## src/rtl/jedro_1_defines.sv

```systemverilog
// ---------------------------------------------------------------------------
// jedro_1_defines
//   Shared definitions for the fetch->decode receive buffer.
//   DATA_WIDTH    : instruction / address width
//   NOP_INSTR     : word presented on instr_o whenever nothing is valid
//   state_t       : buffer state (EMPTY / BUSY / FULL)
//   ifetch_word_t : one buffered word {instr, addr, illegal}
//   Optional feature macro: JEDRO_1_ILLEGAL_CHECK_EN (see jedro_1_instr_rx).
// ---------------------------------------------------------------------------
package jedro_1_defines;

   localparam int DATA_WIDTH = 32;
   localparam logic [DATA_WIDTH-1:0] NOP_INSTR = 32'h0000_0013;

   typedef enum logic [1:0] {
      EMPTY = 2'd0,
      BUSY  = 2'd1,
      FULL  = 2'd2
   } state_t;

   typedef struct packed {
      logic [DATA_WIDTH-1:0] instr;
      logic [DATA_WIDTH-1:0] addr;
      logic                  illegal;
   } ifetch_word_t;

   localparam ifetch_word_t RESET_WORD = '{instr: NOP_INSTR, addr: '0, illegal: 1'b0};

   // Non-compressed encoding must end in 2'b11 and the PC must be word aligned.
   function automatic logic word_is_illegal(input logic [DATA_WIDTH-1:0] instr,
                                            input logic [DATA_WIDTH-1:0] addr);
      return (instr[1:0] != 2'b11) || (addr[1:0] != 2'b00);
   endfunction

endpackage

```

## src/rtl/jedro_1_instr_reg.sv

```systemverilog
// ---------------------------------------------------------------------------
// jedro_1_instr_reg
//   One ifetch_word_t register with load enable. Async reset to
//   {NOP_INSTR, 0, 0}.
//   Ports:
//     i_clk   clock (rising edge)
//     i_rst   async reset, active high
//     i_load  load i_word on the next rising edge
//     i_word  word to store
//     o_word  stored word
// ---------------------------------------------------------------------------
module jedro_1_instr_reg
   import jedro_1_defines::*;
(
   input  logic         i_clk,
   input  logic         i_rst,
   input  logic         i_load,
   input  ifetch_word_t i_word,
   output ifetch_word_t o_word
);

   ifetch_word_t r_word;

   always_ff @(posedge i_clk or posedge i_rst) begin
      if (i_rst) begin
         r_word <= RESET_WORD;
      end else if (i_load) begin
         r_word <= i_word;
      end
   end

   assign o_word = r_word;

endmodule

```

## src/rtl/jedro_1_instr_rx.sv

```systemverilog
// ---------------------------------------------------------------------------
// jedro_1_instr_rx
//   Receiving end of the fetch->decode handshake. Accepts {instr,addr} from
//   the IFU, buffers up to two words (main + skid) and presents them to
//   decode. ready_o comes straight from the state flop, so a decode stall
//   never reaches the IFU combinationally. flush_i drops all buffered work.
//
//   Handshake: a transfer happens on a rising edge where valid and ready of
//   that pair are both high. valid may drop without a transfer; the side
//   raising valid holds the data stable until it is taken or withdrawn.
//
//   Ports:
//     clk_i, rst_i          clock, async active-high reset
//     instr_i, addr_i       word from IFU
//     valid_i / ready_o     IFU-side handshake
//     flush_i               discard all buffered words (highest priority)
//     instr_o, addr_o       word to decode (NOP / 0 when not valid)
//     valid_o / ready_i     decode-side handshake
//     illegal_o             fault flag for the current output word
//     occ_o                 words held (0..2)
//     xfer_cnt_o            count of non-flushed decode transfers (wraps)
//
//   Macro JEDRO_1_ILLEGAL_CHECK_EN: when defined, each word gets an illegal
//   flag computed at load time and stored alongside it; when undefined,
//   illegal_o is tied low.
// ---------------------------------------------------------------------------
module jedro_1_instr_rx
   import jedro_1_defines::*;
#(
   parameter int CNT_WIDTH = 32
) (
   input  logic                  clk_i,
   input  logic                  rst_i,
   input  logic [DATA_WIDTH-1:0] instr_i,
   input  logic [DATA_WIDTH-1:0] addr_i,
   input  logic                  valid_i,
   output logic                  ready_o,
   input  logic                  flush_i,
   output logic [DATA_WIDTH-1:0] instr_o,
   output logic [DATA_WIDTH-1:0] addr_o,
   output logic                  valid_o,
   input  logic                  ready_i,
   output logic                  illegal_o,
   output logic [1:0]            occ_o,
   output logic [CNT_WIDTH-1:0]  xfer_cnt_o
);

   state_t               r_state;
   state_t               w_next;
   logic                 w_in_xfer;
   logic                 w_out_xfer;
   logic                 w_main_ld;
   logic                 w_main_from_skid;
   logic                 w_skid_ld;
   ifetch_word_t         w_in_word;
   ifetch_word_t         w_main_d;
   ifetch_word_t         w_main_q;
   ifetch_word_t         w_skid_q;
   logic [CNT_WIDTH-1:0] r_xfer_cnt;

   assign w_in_xfer  = valid_i & ready_o;
   assign w_out_xfer = valid_o & ready_i;

   always_ff @(posedge clk_i or posedge rst_i) begin
      if (rst_i) begin
         r_state <= EMPTY;
      end else begin
         r_state <= w_next;
      end
   end

   // Main is only loaded when it is empty or emptied in the same cycle;
   // skid is only loaded from BUSY, so no word is ever overwritten.
   always_comb begin
      w_next           = r_state;
      w_main_ld        = 1'b0;
      w_main_from_skid = 1'b0;
      w_skid_ld        = 1'b0;
      if (flush_i) begin
         w_next = EMPTY;
      end else begin
         case (r_state)
            EMPTY: begin
               if (w_in_xfer) begin
                  w_next    = BUSY;
                  w_main_ld = 1'b1;
               end
            end
            BUSY: begin
               if (w_in_xfer && w_out_xfer) begin
                  w_main_ld = 1'b1;
               end else if (w_in_xfer) begin
                  w_next    = FULL;
                  w_skid_ld = 1'b1;
               end else if (w_out_xfer) begin
                  w_next = EMPTY;
               end
            end
            FULL: begin
               if (w_out_xfer) begin
                  w_next           = BUSY;
                  w_main_ld        = 1'b1;
                  w_main_from_skid = 1'b1;
               end
            end
            default: begin
               w_next = EMPTY;
            end
         endcase
      end
   end

   always_comb begin
      w_in_word.instr = instr_i;
      w_in_word.addr  = addr_i;
`ifdef JEDRO_1_ILLEGAL_CHECK_EN
      w_in_word.illegal = word_is_illegal(instr_i, addr_i);
`else
      w_in_word.illegal = 1'b0;
`endif
   end

   assign w_main_d = w_main_from_skid ? w_skid_q : w_in_word;

   jedro_1_instr_reg u_main (
      .i_clk  (clk_i),
      .i_rst  (rst_i),
      .i_load (w_main_ld),
      .i_word (w_main_d),
      .o_word (w_main_q)
   );

   jedro_1_instr_reg u_skid (
      .i_clk  (clk_i),
      .i_rst  (rst_i),
      .i_load (w_skid_ld),
      .i_word (w_in_word),
      .o_word (w_skid_q)
   );

   always_ff @(posedge clk_i or posedge rst_i) begin
      if (rst_i) begin
         r_xfer_cnt <= '0;
      end else if (!flush_i && w_out_xfer) begin
         r_xfer_cnt <= r_xfer_cnt + {{(CNT_WIDTH-1){1'b0}}, 1'b1};
      end
   end

   assign valid_o    = (r_state != EMPTY);
   assign ready_o    = (r_state != FULL);
   assign instr_o    = valid_o ? w_main_q.instr : NOP_INSTR;
   assign addr_o     = valid_o ? w_main_q.addr  : '0;
   assign xfer_cnt_o = r_xfer_cnt;

   always_comb begin
      case (r_state)
         BUSY:    occ_o = 2'd1;
         FULL:    occ_o = 2'd2;
         default: occ_o = 2'd0;
      endcase
   end

`ifdef JEDRO_1_ILLEGAL_CHECK_EN
   assign illegal_o = valid_o & w_main_q.illegal;
`else
   logic w_unused_flag;
   assign w_unused_flag = w_main_q.illegal;
   assign illegal_o     = 1'b0;
`endif

endmodule

```

## config.mk

```make
export PLATFORM = asap7
export DESIGN_NAME = jedro_1_instr_rx
export DESIGN_NICKNAME = d
export VERILOG_FILES = /design/src/rtl/jedro_1_defines.sv /design/src/rtl/jedro_1_instr_reg.sv /design/src/rtl/jedro_1_instr_rx.sv
export SDC_FILE = /design/constraint.sdc
export NUM_CORES = 1
export LEC_CHECK = 0
export BUFFER_PORTS_ARGS = -buffer_cell BUFx2_ASAP7_75t_R
export CAP_MARGIN = 0
export CELL_PAD_IN_SITES_DETAIL_PLACEMENT = 0
export CELL_PAD_IN_SITES_GLOBAL_PLACEMENT = 1
export CORE_MARGIN = 2
export CORE_UTILIZATION = 40
export CORNER = TC
export CTS_CLUSTER_DIAMETER = 25
export DETAILED_ROUTE_END_ITERATION = 8
export GPL_ROUTABILITY_DRIVEN = 0
export PLACE_DENSITY_LB_ADDON = 0.1
export SLEW_MARGIN = 10
export SYNTH_ARGS = -nofsm -noshare
export SYNTH_HDL_FRONTEND = slang
export SYNTH_SLANG_ARGS = --single-unit
export TNS_END_PERCENT = 50
```

## constraint.sdc

```tcl
# times in ps, capacitances in fF
create_clock -name clk_i -period 695 [get_ports clk_i]
set_input_delay 69.5 -clock clk_i [delete_from_list [all_inputs] [get_ports clk_i]]
set_output_delay 69.5 -clock clk_i [all_outputs]
set_load 10 [all_outputs]
```

==> results of run 1 <==
per-stage QoR:
stage	hold slack [ps]	area, sq um	std cells	total power [W]
after floorplan	71.2	125	958	0.000567
after global placement	66.6	138	1207	0.000608
after detailed placement	67.1	138	1207	0.000608
after CTS	1.03	143	1239	0.000850
after global routing	0.310	145	1247	0.000870
final	6.69	145	1247	0.000843
power breakdown:
group	leakage, nW	switching, W	internal (W)
combinational	61.7	0.000139	0.0000997
clock	7.22	0.000111	0.000130
sequential	29.1	0.0000505	0.000313
total	98.0	0.000301	0.000542
cells in the final DEF (no fill, tap or decap):
cell type	count
NOR2x1	193
BUFx24	2
TIELOx1	1
BUFx2	176
OA211x2	1
DFFASRHQNx1	162
XNOR2x2	27
INVx3	2
OR5x1	7
XNOR2x1	2
BUFx6f	2
OR3x1	14
NAND2x1	68
OR2x2	2
OA21x2	66
AO22x1	1
INVx5	1
BUFx4	1
AO21x1	129
INVx6	4
AND3x1	3
BUFx10	17
BUFx3	4
AND2x2	8
TIEHIx1	162
BUFx8	4
INVx4	3
OR4x1	16
INVx1	39
OAI21x1	4
logic make-up after synthesis:
kind of cell | after synthesis | share of synthesized area, %
compound gates | 201 | 15.9
xor+xnor | 29 | 3.96
buf+inv | 92 | 4.76
flops | 162 | 52.0
other cells | 2 | 0.0740
simple gates | 311 | 23.4
cell type report:
| type | count | area [sq um] | area share (%) |
|---|---|---|---|
| tie | 163 | 7.13 | 4.93 |
| tap | 126 | 3.67 | 2.54 |
| clock inverter | 9 | 0.889 | 0.615 |
| multi-input combinational | 541 | 51.1 | 35.3 |
| sequential | 162 | 61.4 | 42.5 |
| inverter | 40 | 1.79 | 1.24 |
| clock buffer | 23 | 4.21 | 2.91 |
| timing repair buffer | 183 | 14.4 | 9.96 |
routing by layer:
layer  vias to the layer above  GRT usage [%]  share of wire [%]  wire [um]
M5                           0           2.74                5.7        142
M7                           -              0                  0          0
M2                        4364           15.3                 41       1030
M4                         111           3.28                9.2        229
M3                         373           11.7                 44       1090
M6                           0              0                  0          0
M1                        3037              -                  -          -
worst max-delay path by stage:
stage / start / endpoint / slack [ps]
3_3_place_gp: r_state[0] / instr_o[9] / 284
5_1_grt: r_state[0] / instr_o[6] / 166
2_1_floorplan: rst_i / u_main.o_word[33] / 1
6_report: r_state[0] / instr_o[7] / 184
3_5_place_dp: r_state[0] / instr_o[15] / 281
4_1_cts: r_state[0] / instr_o[15] / 183
sequential cells by signal, indices dropped and copies added (netlist names):
signal and count:
u_main.o_word 64, u_skid.o_word 64, xfer_cnt_o 32, r_state 2
worst reg2reg max path: cells and delay by family, from the launching register on:
kind / cells / stage delay [ps]
DFF: 1 / 80
and+or+nand+nor: 4 / 276
xor gates and xnor gates: 1 / 30
repair_timing:
item	4_1_cts	5_1_grt
hold buffers	0	6
setup endpoints to repair	0	0
endpoints found under the hold margin	0	6
==> impl_metrics.json, run 1 <==
{
  "via_count": 7885,
  "synth_cells": 797,
  "period_share_pct": 73.5,
  "netlist_area_sq_um": 118,
  "area_growth_pct": 22.3,
  "ys_async_sr_fraction_pct": 100,
  "antennaDiodeCount": 0,
  "cp.arrival_ps": 441,
  "rsz0062_at_grt": "no",
  "synth_top_cell_by_area": "DFFASRHQNx1",
  "core_area_sq_um": 291,
  "grt_pass1_vias": 7077,
  "r2r-start": "r_state[0]",
  "routedWlPerCell_um": 2.00,
  "synth.avg_cell_area_sq_um": 0.148,
  "dieArea_sq_um": 449,
  "io_pins": 170,
  "r2r_slack_ps": 289,
  "hpwl_um": 1730,
  "min_path_cells": 2,
  "holdPathEnd": "u_skid.o_word[39]",
  "die_y_um": 21.2,
  "track_usage_pct": 6.66,
  "synth_ff_type": "DFFASRHQNx1",
  "fill_cells": 1595,
  "synth_top_area_share_pct": 52.0,
  "startpoint_type": "flip-flop",
  "fin_nets": 1177,
  "postRouteAntennaNets": 0,
  "worst_slew_pin_slew_ps": 276,
  "worst_setup_path_end_kind": "output pin",
  "wirelength_um": 2490,
  "cpMaxStageDelayCell": "BUFx3",
  "clockRootBuffer": "BUFx4",
  "first_pass_iters": 4,
  "dr.first_iter.drc_count": 211,
  "hold_violations": 0,
  "synthTopCellsByArea": "DFFASRHQNx1 52%, NOR2x1 14%, AO21x1 9.5%",
  "cts_buffers": 17,
  "status": "complete, no violations",
  "dieWidth_um": 21.2,
  "cp.buffers_inverters": 2,
  "criticalPathCategory": "flip-flop to output pin",
  "clock_skew_ps": 6.84,
  "grt_pass1_wl_um": 3860,
  "max_stage_delay_ps": 86,
  "initial_core_util_pct": 40.6,
  "numPortBuffers": 168,
  "routed_via_density": 6.32,
  "postCtsSetupRepairBufs": 0,
  "clock_path_buffers": 2,
  "insertion_delay_ps": 87,
  "drc_errors": 0,
  "setup_ws_ps": 184,
  "path_cells": "AND2x2 -> BUFx3 -> NOR2x1 -> BUFx2",
  "path_depth": 4,
  "layout-drive-gt1-share_pct": 28.5,
  "setup_violations": 0,
  "ys_ff_latch": 162,
  "cts_resized": 0,
  "cp_top_family": "buffers and inverters",
  "ys_types": 22,
  "hp-start": "instr_i[6]",
  "drv_cap": 0,
  "critPathRequiredTime_ps": 626,
  "clk_pin_slew_ps": 18,
  "synth_common_cells": "193 x NOR2x1, 162 x DFFASRHQNx1, 129 x AO21x1",
  "h-tree-depth": 4,
  "min_path_type": "input port to flip-flop",
  "fin_crit_ps": 511,
  "grt-ovfl-total": 0,
  "utilization_pct": 49.7,
  "r2r_cells": 5,
  "crit_fanout": 48,
  "cellPowerDensity_nw_per_um2": 5830,
  "ir_drop_uv": 2110,
  "regToRegEndpoint": "xfer_cnt_o[29]",
  "rows": 63,
  "clock.fmax_mhz": 1960,
  "cts_tree": "built",
  "numClockSinks": 162,
  "synth_most_common_cell": "NOR2x1",
  "yosysSeqAreaShare_pct": 52.0,
  "pre_cts_slack_ps": 281,
  "drv_slew": 0,
  "slew_headroom_pct": 13.8,
  "yosysWarnings": 1,
  "grt_max_degree": 129,
  "p_leak_nw": 98.0,
  "finalSetupTns_ps": 0
}
Power figures use the tool's default switching activity.
==> run 2: changes to the inputs <==
--- a/config.mk
+++ b/config.mk
@@ -5,6 +5,7 @@
 export SDC_FILE = /design/constraint.sdc
 export NUM_CORES = 1
 export LEC_CHECK = 0
+export ABC_AREA = 1
 export BUFFER_PORTS_ARGS = -buffer_cell BUFx2_ASAP7_75t_R
 export CAP_MARGIN = 0
 export CELL_PAD_IN_SITES_DETAIL_PLACEMENT = 0
==> constraint.sdc (replaced) <==
# times in ps, capacitances in fF
create_clock -name clk_i -period 510 [get_ports clk_i]
set_input_delay 51 -clock clk_i [delete_from_list [all_inputs] [get_ports clk_i]]
set_output_delay 51 -clock clk_i [all_outputs]
set_load 10 [all_outputs]
==> impl_metrics.json, run 2 <==
{
  "cts_tree": "built",
  "antennaDiodeCount": 0,
  "worst_setup_path_end_kind": "output pin",
  "wirelength_um": 2790,
  "hpwl_um": 1960,
  "yosysWarnings": 1,
  "status": "complete, no violations",
  "clockRootBuffer": "BUFx4",
  "first_pass_iters": 4,
  "ir_drop_uv": 2210,
  "crit_fanout": 32,
  "hold_ws_ps": 4.54,
  "worst_slew_pin_slew_ps": 236,
  "numClockSinks": 162,
  "yosysSeqAreaShare_pct": 48.0,
  "startpoint_type": "flip-flop",
  "clock_skew_ps": 6.36,
  "fin_crit_ps": 454,
  "ys_ff_latch": 162,
  "final_common_cell": "BUFx2",
  "synthTopCellsByArea": "DFFASRHQNx1 48%, NOR2x1 12%, NAND2x1 11%",
  "hp-start": "addr_i[2]",
  "netlist_area_sq_um": 128,
  "fin_nets": 1357,
  "period_share_pct": 89.0,
  "drc_errors": 0,
  "drv_cap": 0,
  "critPathRequiredTime_ps": 459,
  "clock_path_buffers": 2,
  "rows": 65,
  "grt_pass1_vias": 7877,
  "worstSetupStartpoint": "r_state[0]",
  "track_usage_pct": 6.97,
  "p_leak_nw": 116,
  "die_y_um": 21.9,
  "slew_headroom_pct": 26.3,
  "dr.first_iter.drc_count": 133,
  "dieWidth_um": 21.9,
  "grt_pass1_wl_um": 4340,
  "synth.avg_cell_area_sq_um": 0.146,
  "synth_common_cells": "180 x NOR2x1, 163 x NAND2x1, 162 x DFFASRHQNx1",
  "ys_async_sr_fraction_pct": 100,
  "grt_max_degree": 129,
  "final_cell_mix": "269 x BUFx2, 180 x NOR2x1, 163 x NAND2x1, 162 x DFFASRHQNx1, 162 x TIEHIx1",
  "cts_buffers": 17,
  "cellPowerDensity_nw_per_um2": 7400,
  "numPortBuffers": 168,
  "wl_m2_um": 1230,
  "io_pins": 170,
  "p_total_w": 0.00119,
  "routedWlPerCell_um": 1.95,
  "grt-ovfl-total": 0,
  "drv_slew": 0,
  "clock.fmax_mhz": 2200,
  "setup_violations": 0,
  "via_count": 8784,
  "synth_top_cell_by_area": "DFFASRHQNx1",
  "clk_pin_slew_ps": 17,
  "area_growth_pct": 25.8,
  "insertion_delay_ps": 86,
  "synth_most_common_cell": "NOR2x1",
  "ys_types": 26,
  "routed_via_density": 6.14,
  "initial_core_util_pct": 40.9,
  "r2r-start": "r_state[1]",
  "hold_violations": 0,
  "synth_top_area_share_pct": 48.0,
  "min_path_type": "input port to flip-flop",
  "postRouteAntennaNets": 0,
  "finalSetupTns_ps": 0,
  "core_area_sq_um": 313,
  "rsz0062_at_grt": "no",
  "layout-drive-gt1-share_pct": 37.7,
  "wl_m3_um": 1270,
  "synth_ff_type": "DFFASRHQNx1",
  "h-tree-depth": 4,
  "synth_cells": 878,
  "criticalPathCategory": "flip-flop to output pin",
  "dieArea_sq_um": 479,
  "dr_wl_m4_um": 195,
  "cp.arrival_ps": 403
}
-- run 2: cell count changes after synthesis, sizes merged, moves of 6 or more --
cell,before,now
AO21,129,65
AOI21,0,6
INV,40,51
NAND2,68,165
NAND3,0,13
NOR2,193,182
NOR3,0,6
OA21,66,131
OR3,14,0
OR4,16,0
OR5,7,0
XNOR2,29,0
XOR2,0,26
-- run 2: worst max-delay path, stage by stage, from the launching register on --
cell	delay (ps)
DFFASRHQNx1	87
NAND2x2	41
INVx3	52
BUFx6f	55
NOR2x1	19
BUFx2	41
-- run 2: stage by stage --
step / instances / utilization, % / setup slack (ps) / cell area [sq um]
final: 1431 / 51.5 / 56.2 / 161
after global routing: 1431 / 51.5 / 31.8 / 161
after CTS: 1406 / 50.7 / 47.1 / 158
after detailed placement: 1298 / 47.3 / 141 / 148
after global placement: 1298 / 47.3 / 144 / 148
after floorplan: 1039 / - / 146 / 135
-- run 2: power by group --
part	switching [W]	leakage, nW	internal, W
sequential	0.0000739	29.3	0.000444
clock	0.000152	7.05	0.000172
combinational	0.000197	79.5	0.000153
-- run 2: metal layers --
metal / part of all wire (%) / up-vias / global-route usage (%)
M1: - / 3429 / -
M3: 45 / 385 / 12.8
M2: 44 / 4871 / 17.3
M7: 0 / - / 0
M4: 7.0 / 99 / 2.44
M6: 0 / 0 / 0
M5: 3.3 / 0 / 1.72
-- run 2: area by class of cell --
class	instances	area, sq um
well taps	130	3.79
flip-flops and latches	162	61.4
fillers	1734	152
clock inverters	10	0.919
inverters	51	2.33
tie cells	163	7.13
multi-input cells	614	59.8
clock buffers	22	4.07
repair buffers	279	21.6
-- run 2: path summary, 6_finish.rpt --
kind	endpoint	slack (ps)	cells after the start
worst max-delay path	instr_o[15]	56	5
worst min-delay path	u_skid.o_word[3]	5	3
worst max register to register	u_main.o_word[32]	96	8
worst min register to register	u_main.o_word[39]	72	2
max in group asynchronous	u_skid.o_word[36]	317	5
min in group asynchronous	u_main.o_word[17]	14	4
-- run 2: what timing repair did --
action | CTS | global route
hold buffers | 76 | 23
gates resized for setup | 0 | 0
setup buffers | 0 | 0
endpoints found under the hold margin | 69 | 24
-- run 2: cell families after synthesis --
kind of cell / synth area share, %
AND/OR/NAND/NOR: 27.8
AO/OA/AOI/OAI: 15.7
flip-flops: 48.0
buffers and inverters: 5.24
XOR/XNOR: 3.26
other: 0.0683
==> run 3: changes to the inputs <==
--- a/config.mk
+++ b/config.mk
@@ -6,12 +6,12 @@
 export NUM_CORES = 1
 export LEC_CHECK = 0
 export ABC_AREA = 1
-export BUFFER_PORTS_ARGS = -buffer_cell BUFx2_ASAP7_75t_R
+export BUFFER_PORTS_ARGS = -buffer_cell BUFx3_ASAP7_75t_R
 export CAP_MARGIN = 0
 export CELL_PAD_IN_SITES_DETAIL_PLACEMENT = 0
 export CELL_PAD_IN_SITES_GLOBAL_PLACEMENT = 1
 export CORE_MARGIN = 2
-export CORE_UTILIZATION = 40
+export CORE_UTILIZATION = 25
 export CORNER = TC
 export CTS_CLUSTER_DIAMETER = 25
 export DETAILED_ROUTE_END_ITERATION = 8
==> constraint.sdc (replaced) <==
# times in ps, capacitances in fF
create_clock -name clk_i -period 570 [get_ports clk_i]
set_input_delay 57 -clock clk_i [delete_from_list [all_inputs] [get_ports clk_i]]
set_output_delay 57 -clock clk_i [all_outputs]
set_load 10 [all_outputs]
==> impl_metrics.json, run 3 (synthesis gave the netlist of run 2 again) <==
{
  "fill_cells": 2492,
  "dr_wl_m4_um": 227,
  "r2r_cells": 6,
  "regToRegEndpoint": "u_main.o_word[32]",
  "path_cells": "NAND2x2 -> INVx3 -> BUFx6f -> NOR2x1 -> BUFx3",
  "fin_nets": 1324,
  "rows": 83,
  "hold_violations": 0,
  "routed_via_density": 6.07,
  "startpoint_type": "flip-flop",
  "max_stage_delay_ps": 85,
  "drv_slew": 0,
  "ir_drop_uv": 2380,
  "track_usage_pct": 5.59,
  "clock_skew_ps": 7.03,
  "status": "complete, no violations",
  "setup_violations": 0,
  "min_path_type": "input port to async pin",
  "area_growth_pct": 27.5,
  "r2r_slack_ps": 201,
  "final_common_cell": "NOR2x1",
  "fin_crit_ps": 448,
  "clockRootBuffer": "BUFx8",
  "wirelength_um": 3190,
  "clock_path_buffers": 2,
  "cp_top_family": "buffers and inverters",
  "worst_setup_path_end_kind": "output pin",
  "cellPowerDensity_nw_per_um2": 7120,
  "cts_tree": "built",
  "grt_max_degree": 82,
  "cpMaxStageDelayCell": "DFFASRHQNx1",
  "io_pins": 170,
  "first_pass_iters": 3,
  "cts_resized": 0,
  "clock.fmax_mhz": 2230,
  "dieWidth_um": 26.6,
  "grt_pass1_wl_um": 4840,
  "p_leak_nw": 123,
  "insertion_delay_ps": 83,
  "initial_core_util_pct": 25.3,
  "clk_pin_slew_ps": 13,
  "dieArea_sq_um": 709,
  "critPathRequiredTime_ps": 513,
  "crit_fanout": 33,
  "routedWlPerCell_um": 2.23,
  "finalSetupTns_ps": 0,
  "numPortBuffers": 168,
  "die_y_um": 26.6,
  "cp.buffers_inverters": 3,
  "wl_m2_um": 1410,
  "drv_cap": 0,
  "via_count": 8697,
  "cts_buffers": 17,
  "dr.first_iter.drc_count": 116,
  "rsz0062_at_grt": "no",
  "hpwl_um": 2240,
  "postRouteAntennaNets": 0,
  "hold_ws_ps": 6.56,
  "numClockSinks": 162,
  "criticalPathCategory": "flip-flop to output pin",
  "grt-ovfl-total": 0,
  "h-tree-depth": 4,
  "r2r-start": "r_state[1]",
  "antennaDiodeCount": 0,
  "layout-drive-gt1-share_pct": 36.0,
  "wl_m3_um": 1420,
  "slew_headroom_pct": 18.7,
  "period_share_pct": 78.6,
  "core_area_sq_um": 506,
  "cp.arrival_ps": 391,
  "final_cell_mix": "180 x NOR2x1, 174 x BUFx3, 163 x NAND2x1, 162 x DFFASRHQNx1, 162 x TIEHIx1",
  "drc_errors": 0,
  "worst_slew_pin_slew_ps": 260,
  "grt_pass1_vias": 8309
}
## run 3: changes by cell type in the layout (fill, tap and decap cells not counted), moves of 2 or more
cell,change
BUFx16f,+16
BUFx24,-2
INVx5,-2
BUFx10,-16
BUFx2,-201
BUFx3,+170
INVx6,-2
## run 3: power breakdown
group	leakage, nW	switching (W)	internal, W	total (W)
clock	10.1	0.000149	0.000228	0.000377
sequential	29.3	0.0000673	0.000398	0.000466
combinational	83.1	0.000177	0.000143	0.000320
## run 3: routing by layer
layer | track usage (%) | share of wire, %
M2 | 12.8 | 44
M3 | 10.2 | 44
M4 | 2.58 | 7.1
M5 | 1.97 | 4.1
M6 | 0 | 0
M7 | 0 | 0
## run 3: cell type report
class | count | area (sq um) | area share, %
repair buffers | 246 | 21.0 | 12.9
clock buffers | 23 | 6.08 | 3.72
well taps | 166 | 4.84 | 2.97
clock inverters | 8 | 0.642 | 0.393
tie cells | 163 | 7.13 | 4.37
multi-input cells | 614 | 59.8 | 36.6
flip-flops and latches | 162 | 61.4 | 37.6
inverters | 51 | 2.33 | 1.43
## run 3: through the flow
step	util (%)	power, W	worst slack [ps]	cell area [sq um]	cells
after global placement	30.0	0.000787	199	152	1337
after global routing	32.3	0.00121	93.5	163	1433
after floorplan	-	0.000720	200	135	1039
final	32.3	0.00116	122	163	1433
after CTS	32.3	0.00118	109	163	1433
after detailed placement	30.0	0.000786	201	152	1337
## run 3: worst max path at each step
stage          cells past startpoint  slack [ps]        from                end
6_report                           5         122  r_state[0]        instr_o[14]
5_1_grt                            5          93  r_state[0]        instr_o[17]
4_1_cts                            5         109  r_state[0]        instr_o[16]
3_5_place_dp                       5         201  r_state[0]        instr_o[16]
3_3_place_gp                       7         199  r_state[0]   u_main.o_word[8]
2_1_floorplan                      1         200       rst_i  u_main.o_word[33]
## run 3: repair_timing
item                                   4_1_cts  5_1_grt
endpoints found under the hold margin       65        0
hold buffers                                65        0
setup buffers                                0        0
